<file path="src/rtl/cell_address_allocator.sv">
// Cell address allocator: FIFO free list of shared-buffer cell slots with init sweep and release path.
// Optional CELL_ALLOC_DOUBLE_FREE_CHECK_EN adds an in-use bitmap and a sticky doubleFreeError output.
module cell_address_allocator #(
    parameter int  nbrOfPorts      = 1,
    parameter int  bufferAddresses = 32,
    parameter int  addressWidth    = $clog2(bufferAddresses),
    parameter type info_type       = logic [7:0],
    localparam int portWidth       = (nbrOfPorts > 1) ? $clog2(nbrOfPorts) : 1
) (
    input  logic                    clk,
    input  logic                    rst,
    input  logic                    writeEnable,
    input  logic [portWidth-1:0]    writePort,
    input  info_type                writeInfo,
    output logic [addressWidth-1:0] writeAddress,
    output logic                    writeRejected,
    input  logic                    releaseValid,
    input  logic [addressWidth-1:0] releaseAddress,
    output logic                    cellValid,
    output logic [addressWidth-1:0] cellAddress,
    output logic [portWidth-1:0]    cellPort,
    output info_type                cellInfo,
    output logic [addressWidth:0]   freeCount,
`ifdef CELL_ALLOC_DOUBLE_FREE_CHECK_EN
    output logic                    doubleFreeError,
`endif
    output logic                    initDone
);

    localparam logic [addressWidth:0]   fullCount = (addressWidth + 1)'(bufferAddresses);
    localparam logic [addressWidth-1:0] lastAddr  = addressWidth'(bufferAddresses - 1);

    typedef enum logic {INIT, READY} state_t;

    state_t                  state, nextState;
    logic [addressWidth-1:0] store [bufferAddresses];
    logic [addressWidth-1:0] initCnt;
    logic [addressWidth-1:0] rdPtr;
    logic [addressWidth-1:0] wrPtr;
    logic [addressWidth:0]   count;
    logic                    allocAccept;
    logic                    releaseCandidate;
    logic                    releaseAccept;

    assign writeAddress     = store[rdPtr];
    assign writeRejected    = (state == INIT) || (count == '0);
    assign allocAccept      = writeEnable && !writeRejected;
    assign releaseCandidate = releaseValid && (state == READY);
    assign freeCount        = count;
    assign initDone         = (state == READY);

`ifdef CELL_ALLOC_DOUBLE_FREE_CHECK_EN
    logic [bufferAddresses-1:0] inUse;
    logic                       doubleFree;

    // Checked against the pre-edge bitmap, so a same-cycle allocate of the same address does not legitimise it.
    assign doubleFree    = releaseCandidate && !inUse[releaseAddress];
    assign releaseAccept = releaseCandidate && (count != fullCount) && inUse[releaseAddress];

    always_ff @(posedge clk) begin
        if (rst) begin
            inUse           <= '0;
            doubleFreeError <= 1'b0;
        end else begin
            if (allocAccept) begin
                inUse[writeAddress] <= 1'b1;
            end
            if (releaseAccept) begin
                inUse[releaseAddress] <= 1'b0;
            end
            if (doubleFree) begin
                doubleFreeError <= 1'b1;
            end
        end
    end
`else
    assign releaseAccept = releaseCandidate && (count != fullCount);
`endif

    always_ff @(posedge clk) begin
        if (rst) begin
            state <= INIT;
        end else begin
            state <= nextState;
        end
    end

    always_comb begin
        nextState = state;
        unique case (state)
            INIT:    if (initCnt == lastAddr) nextState = READY;
            READY:   nextState = READY;
            default: nextState = INIT;
        endcase
    end

    // Single write port: the init sweep and releases never overlap because releases need READY.
    always_ff @(posedge clk) begin
        if (!rst) begin
            if (state == INIT) begin
                store[initCnt] <= initCnt;
            end else if (releaseAccept) begin
                store[wrPtr] <= releaseAddress;
            end
        end
    end

    always_ff @(posedge clk) begin
        if (rst) begin
            initCnt <= '0;
            rdPtr   <= '0;
            wrPtr   <= '0;
            count   <= '0;
        end else if (state == INIT) begin
            initCnt <= initCnt + 1'b1;
            if (initCnt == lastAddr) begin
                rdPtr <= '0;
                wrPtr <= '0;
                count <= fullCount;
            end
        end else begin
            if (allocAccept) begin
                rdPtr <= rdPtr + 1'b1;
            end
            if (releaseAccept) begin
                wrPtr <= wrPtr + 1'b1;
            end
            unique case ({releaseAccept, allocAccept})
                2'b10:   count <= count + 1'b1;
                2'b01:   count <= count - 1'b1;
                default: count <= count;
            endcase
        end
    end

    always_ff @(posedge clk) begin
        if (rst) begin
            cellValid   <= 1'b0;
            cellAddress <= '0;
            cellPort    <= '0;
            cellInfo    <= '0;
        end else begin
            cellValid <= allocAccept;
            if (allocAccept) begin
                cellAddress <= writeAddress;
                cellPort    <= writePort;
                cellInfo    <= writeInfo;
            end
        end
    end

endmodule
</file>
<file path="config.mk">
export PLATFORM = asap7
export DESIGN_NAME = cell_address_allocator
export DESIGN_NICKNAME = d
export VERILOG_FILES = /design/src/rtl/cell_address_allocator.sv
export SDC_FILE = /design/constraint.sdc
export NUM_CORES = 1
export LEC_CHECK = 0
export ABC_AREA = 0
export CAP_MARGIN = 15
export CORE_MARGIN = 2
export CORE_UTILIZATION = 55
export CORNER = BC
export CTS_BUF_LIST = BUFx16f_ASAP7_75t_R
export CTS_CLUSTER_SIZE = 24
export DETAILED_ROUTE_END_ITERATION = 10
export DONT_BUFFER_PORTS = 1
export GPL_TIMING_DRIVEN = 0
export PLACE_DENSITY_LB_ADDON = 0.15
export SLEW_MARGIN = 20
export SYNTH_ARGS = -nofsm -noshare
export SYNTH_HDL_FRONTEND = slang
export SYNTH_SLANG_ARGS = --single-unit
</file>
<file path="constraint.sdc">
# times in ps, capacitances in fF
create_clock -name clk -period 387 [get_ports clk]
set_input_delay 116.1 -clock clk [delete_from_list [all_inputs] [get_ports clk]]
set_output_delay 116.1 -clock clk [all_outputs]
set_load 3 [all_outputs]
</file>
==> results of run 1 <==
==> layer usage <==
layer,up-vias,wire length [microns]
M3,749,1750
M6,0,0
M2,6040,1390
M4,88,467
M5,0,105
M1,4068,-
M7,-,0
==> power groups by stage <==
| stage | clock, mW | combinational, mW | sequential [mW] |
|---|---|---|---|
| CTS | 0.605 | 0.170 | 0.913 |
| global placement | 0 | 0.168 | 0.939 |
| global route | 0.626 | 0.177 | 0.914 |
| detailed placement | 0 | 0.169 | 0.939 |
| finish | 0.605 | 0.171 | 0.912 |
| floorplan | 0 | 0.146 | 0.935 |
==> final timing paths <==
check / startpoint / end / slack [ps] / depth (start not counted)
max: flop / writeAddress[4] / 6 / 6
min: store[27][4]$_DFFE_PP_ / store[27][4]$_DFFE_PP_ / 36 / 1
max reg2reg: freeCount[0]$_SDFFE_PP0P_ / freeCount[4]$_SDFFE_PP0P_ / 60 / 9
min reg2reg: store[27][4]$_DFFE_PP_ / store[27][4]$_DFFE_PP_ / 36 / 1
==> metrics by stage <==
step	utilization [%]	worst slack (ps)	total power, mW	std cells
6_report	59.8	6.03	1.69	1314
5_1_grt	59.8	1.11	1.72	1314
4_1_cts	59.6	0.587	1.69	1314
3_5_place_dp	57.9	37.0	1.11	1295
3_3_place_gp	57.9	37.5	1.11	1295
2_1_floorplan	-	53.5	1.08	1175
==> cells in the final DEF (no fill, tap or decap), types with 2 or more instances in the layout <==
master    Yosys  final
AOI211x1      2      2
DFFHQNx1    202    202
OA211x2     108    108
NOR2x1        6      6
AO21x1       15     15
OR2x4         2      2
INVx1       119    121
AO211x2       2      2
AND3x1      165    165
OA21x2        5      5
OAI21x1      11     11
OR3x1        51     51
BUFx2        47     33
AND4x2        6      6
AND3x2       12     12
BUFx16f       0     13
BUFx6f       30     33
BUFx4f        4      5
AND4x1        5      5
OR4x1         3      3
OR5x1         3      3
NAND2x1     122    122
BUFx3        23     32
OA33x2        2      2
AOI21x1     166    166
AO33x2        8      8
XNOR2x2       2      2
OR2x2        21     21
AND2x2       20     20
INVx2         1      5
==> cells in the mapped netlist, types with 3 or more instances <==
cell / instances
AND2x2: 20
AND3x1: 165
AND3x2: 12
AND4x1: 5
AND4x2: 6
AO21x1: 15
AO33x2: 8
AOI21x1: 166
BUFx2: 47
BUFx3: 23
BUFx4f: 4
BUFx6f: 30
DFFHQNx1: 202
INVx1: 119
NAND2x1: 122
NOR2x1: 6
OA211x2: 108
OA21x2: 5
OAI21x1: 11
OR2x2: 21
OR3x1: 51
OR4x1: 3
OR5x1: 3
==> logic make-up (layout without fill, tap and decap cells) <==
family	after synthesis	in the layout
AOI/OAI and AO/OA	322	322
xor gates and xnor gates	4	4
adders and majority gates	1	1
buffers and inverters	225	244
DFF	202	202
and+or+nand+nor	421	421
==> area by class of cell <==
type | count | share of cell area [%]
Buffer | 104 | 6.72
Clock buffer | 13 | 2.61
Clock inverter | 7 | 0.274
Inverter | 120 | 3.30
Multi-Input combinational cell | 748 | 48.0
Sequential cell | 202 | 36.9
Tap cell | 120 | 2.19
==> state kept, by name, summed over array words and instances, names as in the netlist, named ones only <==
signal / flops
store: 160
cellInfo: 8
freeCount: 6
cellAddress: 5
initCnt: 5
rdPtr: 5
wrPtr: 5
cellPort: 1
cellValid: 1
initDone: 1
==> repair_timing <==
item | CTS | global route
hold buffers | 0 | 0
gates resized for setup | 3 | 17
setup buffers | 0 | 0
setup endpoints to repair | 5 | 5
pin swaps | 0 | 0
hold endpoints to repair | 0 | 0
==> impl_metrics.yaml, run 1 <==
grt:
  busiest_layer: "M2"
  grt_pass1_wl_mm: 5.45
  grt_pass1_vias: 9304
  grtUsagem3_pct: 20.0
  m2_usage_pct: 24.5
  grt_overflow: 0
  grt_max_degree: 23
  grtUsagem4_pct: 2.85
  grt_util_all_layers_pct: 10.1
timing:
  worst_pin_slew_ps: 77.0
  finClkSkew_ps: 4.72
  fmax_ghz: 2.62
  fin_crit_sh_pct: 98.4
  rsz0062_at_grt: "false"
  setup_viol: 0
  max_slew_margin_pct: 75.9
  fin_tns_setup_ps: 0
  post-route-min-period_ps: 381
  slew_violations: 0
  worst_hold_slack_ps: 36.1
  hold_viol_final: 0
drt:
  post_drt_wl_per_cell_microns: 2.82
  ant_nets: 0
  viasPerCell: 8.33
  drt_iter0_markers: 288
  drc: 0
  vias: 10945
  drtPass1Iterations: 4
  routed_wl_mm: 3.71
floorplanning:
  num_rows: 60
  die_h_microns: 20.6
  die-width_microns: 20.6
  boundaryPins: 46
  initial_core_util_pct: 56.6
  die-area_sq_um: 423
  core_region_area_sq_um: 267
cts:
  htree_num_levels: 1
  clk_path_buf_depth: 3
  tritoncts: "done"
  clkSlewWorstSetupHoldPaths_ps: 14
  cts_root_buffer: "BUFx16f"
  clkLatencyLatePin_ps: 52
  numCtsBuffers: 13
  cts_sinks: 202
setup_path:
  critPathCaptureType: "output pin"
  worstSetupPathType: "flop to output pin"
  crit_required_ps: 271
  cp_cell_sequence: "BUFx3 -> BUFx2 -> OA211x2 -> OR3x1 -> AO33x2 -> OR2x2"
  max_stage_delay_ps: 47
  crit_arrival_ps: 265
  cp_max_fo: 10
  cpLargestDelayFamily: "compound AO/OA/AOI/OAI gates"
  start_kind: "flop"
  cp.buffers_inverters: 2
  cpMaxStageDelayCell: "DFFHQNx1"
pwr:
  power_switching_mw: 0.420
  intPower_mw: 1.27
  pwr-share-clk_pct: 35.8
  leakage_nw: 118
  pwr-share-seq_pct: 54.0
  pwr-share-comb_pct: 10.1
  netSwitchingFraction_pct: 24.9
  powerDensity_mw_per_mm2: 10600
  irDropWorstVdd_mv: 8.79
synth:
  syn-num-nets: 1194
  ys_async_sr_fraction_pct: 0
  yosys_warnings: 1
  netlist_area_sq_um: 151
  synthSimpleGateAreaFrac_pct: 25.0
  synth.area.top_cells: "DFFHQNx1 (39%), AOI21x1 (13%), AND3x1 (9.6%)"
  synth-compound-area-share_pct: 25.0
  synth_cell_type_count: 41
  syn-instance-count: 1175
  synth_adder_area_share_pct: 0.135
  synthFlopType: "DFFHQNx1"
  synth.yosys.seq_area_share_pct: 39.0
  postSynthAreaPerCell_sq_um: 0.129
  yosysTopAreaCell: "DFFHQNx1"
  synth.top_cell.area_share_pct: 39.0
  synth.ff_latch_count: 202
  yosys.area_share.xor_xnor_pct: 0.434
  synth_comb_area_leader: "simple AND/OR/NAND/NOR gates"
placed_design:
  dp_hpwl_mm: 2.79
  place_area_sq_um: 155
  io_buffers: 0
  gp_congestion: 0.617
layout:
  antenna_cells: 0
  drive_gt1_share_pct: 26.5
  nNetsFinal: 1208
  fillers: 1433
  multi_input_area_sq_um: 76.5
  area_growth_pct: 5.58
  finalInstanceArea_sq_um: 159
  area.sequential_sq_um: 58.9
min_path:
  hold_class: "flop to flop"
flow_run:
  cap_violations: 0
status:
  status: "complete, no violations"
(Power assumes the default switching activity.)
==> inputs of run 2 (changes only) <==
Settings changed: PLACE_DENSITY set to 0.73, PLACE_DENSITY_LB_ADDON 0.15 to unset.
==> run 2 against run 1 <==
Effect of this change:
- sequential share of layout area about the same
- critical path depth increased by 2
- sequential power about the same
- sequential cell count unchanged
- global-route usage decreased by 0.23 points
- clock skew increased by 0.43 ps
- combinational power about the same
- final cell count unchanged
- critical path type unchanged
- critical endpoint is now writeAddress[3]
- largest power group unchanged
==> impl_metrics.yaml, run 2 (synthesis results as in run 1) <==
timing:
  rsz0062_at_grt: "false"
  fin_tns_setup_ps: 0
  finClkSkew_ps: 5.15
  worst_hold_slack_ps: 36.1
  post-route-min-period_ps: 377
  max_slew_margin_pct: 77.4
  hold_viol_final: 0
  fin_crit_sh_pct: 97.3
  slew_violations: 0
  setup_viol: 0
  fmax_ghz: 2.66
  worst_pin_slew_ps: 72.3
cts:
  clkLatencyLatePin_ps: 53
  cts_root_buffer: "BUFx16f"
  postCtsSetupBuffers: 0
  cts_sinks: 202
  tritoncts: "done"
  htree_num_levels: 1
  numCtsBuffers: 13
  clkSlewWorstSetupHoldPaths_ps: 13
  clk_path_buf_depth: 3
setup_path:
  critPathCaptureType: "output pin"
  cpLargestDelayFamily: "buffers and inverters"
  r2r_slack_ps: 64
  r2r_end: "freeCount[4]$_SDFFE_PP0P_"
  cp_max_fo: 10
  crit_required_ps: 271
  cpMaxStageDelayCell: "DFFHQNx1"
  start_kind: "flop"
  crit_arrival_ps: 260
  max_stage_delay_ps: 36
  cp.buffers_inverters: 3
  cp_cell_sequence: "BUFx3 -> BUFx6f -> BUFx4f -> NAND2x1 -> OA211x2 -> OR3x1 -> AO33x2 -> OR2x2"
  rr_startpoint: "freeCount[1]$_SDFFE_PP0P_"
  worstSetupPathType: "flop to output pin"
  r2r_cells: 9
floorplanning:
  core_region_area_sq_um: 267
  die_h_microns: 20.6
  num_rows: 60
  boundaryPins: 46
  die-area_sq_um: 423
  die-width_microns: 20.6
  initial_core_util_pct: 56.6
grt:
  grt_max_degree: 25
  grt_pass1_wl_mm: 5.38
  grt_util_all_layers_pct: 9.88
  grt_pass1_vias: 9342
  grt_overflow: 0
flow_run:
  cap_violations: 0
pwr:
  leakage_nw: 118
  powerDensity_mw_per_mm2: 10600
  irDropWorstVdd_mv: 7.93
drt:
  post_drt_wl_per_cell_microns: 2.77
  drtPass1Iterations: 4
  viasPerCell: 8.26
  drc: 0
  vias: 10849
  routed_wl_mm: 3.64
  ant_nets: 0
  drt_iter0_markers: 338
placed_design:
  dp_hpwl_mm: 2.76
  gp_congestion: 0.628
  io_buffers: 0
layout:
  area_growth_pct: 5.62
  layout_commonest_cell: "DFFHQNx1"
  final_cell_mix: "DFFHQNx1 (202), AOI21x1 (166), AND3x1 (165), NAND2x1 (122), INVx1 (119)"
  fillers: 1477
  multi_input_area_sq_um: 76.5
  nNetsFinal: 1208
  largest_register_ffs: 160
  drive_gt1_share_pct: 26.7
  antenna_cells: 0
  area.sequential_sq_um: 58.9
  largest-register: "store"
min_path:
  min_from: "store[14][4]$_DFFE_PP_"
  worst_hold_path.num_cells: 1
  hold_class: "flop to flop"
  whs_endpoint: "store[14][4]$_DFFE_PP_"
status:
  status: "complete, no violations"
==> run 2: per-layer routing <==
layer / up-vias / GRT usage, % / wire length [microns] / part of all wire (%)
M1: 4067 / - / - / -
M5: 4 / 1.49 / 86 / 2.4
M2: 5969 / 24.6 / 1380 / 38
M4: 87 / 2.57 / 466 / 13
M3: 722 / 19.3 / 1710 / 47
M7: - / 0 / 0 / 0
M6: 0 / 0 / 1 / 0.027
==> run 2: final cells by class <==
cell class / count / area share, %
tap: 120 / 2.19
inverter: 120 / 3.30
sequential: 202 / 36.9
multi-input combinational: 748 / 47.9
buffer: 104 / 6.68
clock inverter: 7 / 0.347
clock buffer: 13 / 2.61
==> run 2: worst max path at each step <==
stage,cells after the start,startpoint,to,slack (ps)
4_1_cts,8,flop,writeAddress[1],0.8
3_3_place_gp,11,releaseValid,freeCount[4]$_SDFFE_PP0P_,36
5_1_grt,8,flop,writeAddress[2],2
3_5_place_dp,11,releaseValid,freeCount[4]$_SDFFE_PP0P_,36
2_1_floorplan,11,releaseValid,freeCount[4]$_SDFFE_PP0P_,53
6_report,8,flop,writeAddress[3],10
==> run 2: stage by stage <==
| stage | instance area (sq um) | util [%] | cells | setup WS [ps] | power (mW) |
|---|---|---|---|---|---|
| 2_1_floorplan | 151 | - | 1175 | 53.5 | 1.08 |
| 3_3_place_gp | 155 | 57.9 | 1295 | 36.3 | 1.11 |
| 3_5_place_dp | 155 | 57.9 | 1295 | 36.3 | 1.11 |
| 4_1_cts | 159 | 59.7 | 1314 | 0.779 | 1.70 |
| 5_1_grt | 160 | 59.8 | 1314 | 2.10 | 1.72 |
| 6_report | 160 | 59.8 | 1314 | 10.4 | 1.70 |
==> run 2: power breakdown <==
part           total, mW  switching [mW]  internal [mW]
Clock              0.614           0.297          0.317
Combinational      0.169          0.0855         0.0840
Sequential         0.912          0.0430          0.869
==> run 2: repair_timing <==
action                                  4_1_cts  5_1_grt
hold buffers                                  0        0
endpoints found under the setup margin        5        5
gates resized for setup                       7       11
==> inputs of run 3 (changes only) <==
Settings changed: MAX_ROUTING_LAYER set to M5.
==> run 3 against run 2 <==
Effect of this change:
- critical path depth did not move
- die area did not move
- routed wire length barely moved
- sequential power barely moved
- critical endpoint unchanged
- maximum frequency barely moved
- sequential cell count did not move
- largest power group unchanged
==> impl_metrics.yaml, run 3 (synthesis results as in run 1) <==
setup_path:
  cpMaxStageDelayCell: "DFFHQNx1"
  cpLargestDelayFamily: "compound AO/OA/AOI/OAI gates"
  critPathCaptureType: "output pin"
  max_stage_delay_ps: 36
  start_kind: "flop"
  crit_required_ps: 271
  critPathMostFrequentCell: "BUFx6f"
  worstSetupPathType: "flop to output pin"
  cp_cell_sequence: "BUFx3 -> BUFx6f -> BUFx6f -> NAND2x1 -> OA211x2 -> OR3x1 -> AO33x2 -> OR2x2"
  crit_arrival_ps: 260
  cp.buffers_inverters: 3
  cp_max_fo: 10
layout:
  fillers: 1477
  stdcell_count: 1314
  drive_gt1_share_pct: 26.7
  final_cell_mix: "DFFHQNx1 (202), AOI21x1 (166), AND3x1 (165), NAND2x1 (122), INVx1 (119)"
  area_growth_pct: 5.62
  nNetsFinal: 1208
  largest-register: "store"
  antenna_cells: 0
  largest_register_ffs: 160
  finish.utilization_pct: 59.8
  finalInstanceArea_sq_um: 160
  layout_commonest_cell: "DFFHQNx1"
floorplanning:
  core_region_area_sq_um: 267
  die-area_sq_um: 423
  num_rows: 60
  initial_core_util_pct: 56.6
  boundaryPins: 46
  die_h_microns: 20.6
  die-width_microns: 20.6
cts:
  cts_resized: 7
  cts_hold_buf: 0
  clk_path_buf_depth: 3
  htree_num_levels: 1
  numCtsBuffers: 13
  clkSlewWorstSetupHoldPaths_ps: 13
  postCtsSetupBuffers: 0
  clkLatencyLatePin_ps: 53
  tritoncts: "done"
  cts_root_buffer: "BUFx16f"
  cts_sinks: 202
drt:
  drtPass1Iterations: 4
  routed_wl_mm: 3.64
  post_drt_wl_per_cell_microns: 2.77
  viasPerCell: 8.17
  drt_iter0_markers: 333
  vias: 10733
  dr_wl_m3_mm: 1.71
  drc: 0
  ant_nets: 0
  routed-wl-m4_microns: 441
  drt-m2-wl_mm: 1.40
placed_design:
  gp_congestion: 0.706
  io_buffers: 0
  dp_hpwl_mm: 2.76
  place_area_sq_um: 155
  dp.cells: 1295
pwr:
  irDropWorstVdd_mv: 7.92
  powerDensity_mw_per_mm2: 10600
  leakage_nw: 118
timing:
  finClkSkew_ps: 5.37
  fin_tns_setup_ps: 0
  setup_viol: 0
  worst_pin_slew_ps: 74.2
  fin_crit_sh_pct: 97.3
  fmax_ghz: 2.66
  hold_viol_final: 0
  post-route-min-period_ps: 377
  slew_violations: 0
  max_slew_margin_pct: 76.8
  rsz0062_at_grt: "false"
grt:
  grt_pass1_wl_mm: 5.39
  grt_util_all_layers_pct: 12.9
  grt_pass1_vias: 9279
  grt_overflow: 0
  grt_max_degree: 25
flow_run:
  cap_violations: 0
min_path:
  hold_class: "flop to flop"
status:
  status: "complete, no violations"
run 3: cell counts in the layout (fill, tap and decap cells not counted):
No cell type changed its count.
run 3: stage by stage:
| step | setup slack (ps) | power [mW] | hold slack (ps) |
|---|---|---|---|
| after floorplan | 53.5 | 1.08 | 34.7 |
| after global placement | 36.2 | 1.11 | 35.8 |
| after detailed placement | 36.2 | 1.11 | 36.1 |
| after CTS | 0.618 | 1.70 | 36.4 |
| after global routing | 2.49 | 1.73 | 36.8 |
| final | 10.4 | 1.69 | 36.1 |
run 3: path summary, 6_finish.rpt:
path | from | depth (start not counted) | end | slack, ps
worst min-delay path | store[14][4]$_DFFE_PP_ | 1 | store[14][4]$_DFFE_PP_ | 36
worst max register to register | freeCount[1]$_SDFFE_PP0P_ | 9 | freeCount[4]$_SDFFE_PP0P_ | 62
worst min register to register | store[14][4]$_DFFE_PP_ | 1 | store[14][4]$_DFFE_PP_ | 36
worst max-delay path | flop | 8 | writeAddress[3] | 10
run 3: per-layer routing:
metal / GRT usage, % / part of all wire [%]
M2: 24.7 / 38
M3: 19.3 / 47
M4: 2.46 / 12
M5: 1.59 / 2.5
M6: - / 0
M7: - / 0
run 3: worst reg2reg max path, stage by stage (launching register included):
cell and delay, ps:
DFFHQNx1 53, AND5x2 42, AOI211x1 46, NAND2x2 41
FAx1 41, INVx1 17, AND5x1 32, AOI21x1 11
AND2x2 18, OA211x2 21
run 3: area by class of cell:
cell class	instances	area (sq um)	share of cell area, %
inverter	120	5.26	3.30
clock inverter	7	0.554	0.347
clock buffer	13	4.17	2.61
tap	120	3.50	2.19
buffer	104	10.7	6.68
sequential	202	58.9	36.9
multi-input combinational	748	76.5	47.9
run 3: where the power goes:
group          switching (mW)  internal [mW]
Clock                   0.296          0.317
Sequential             0.0429          0.869
Combinational          0.0852         0.0840
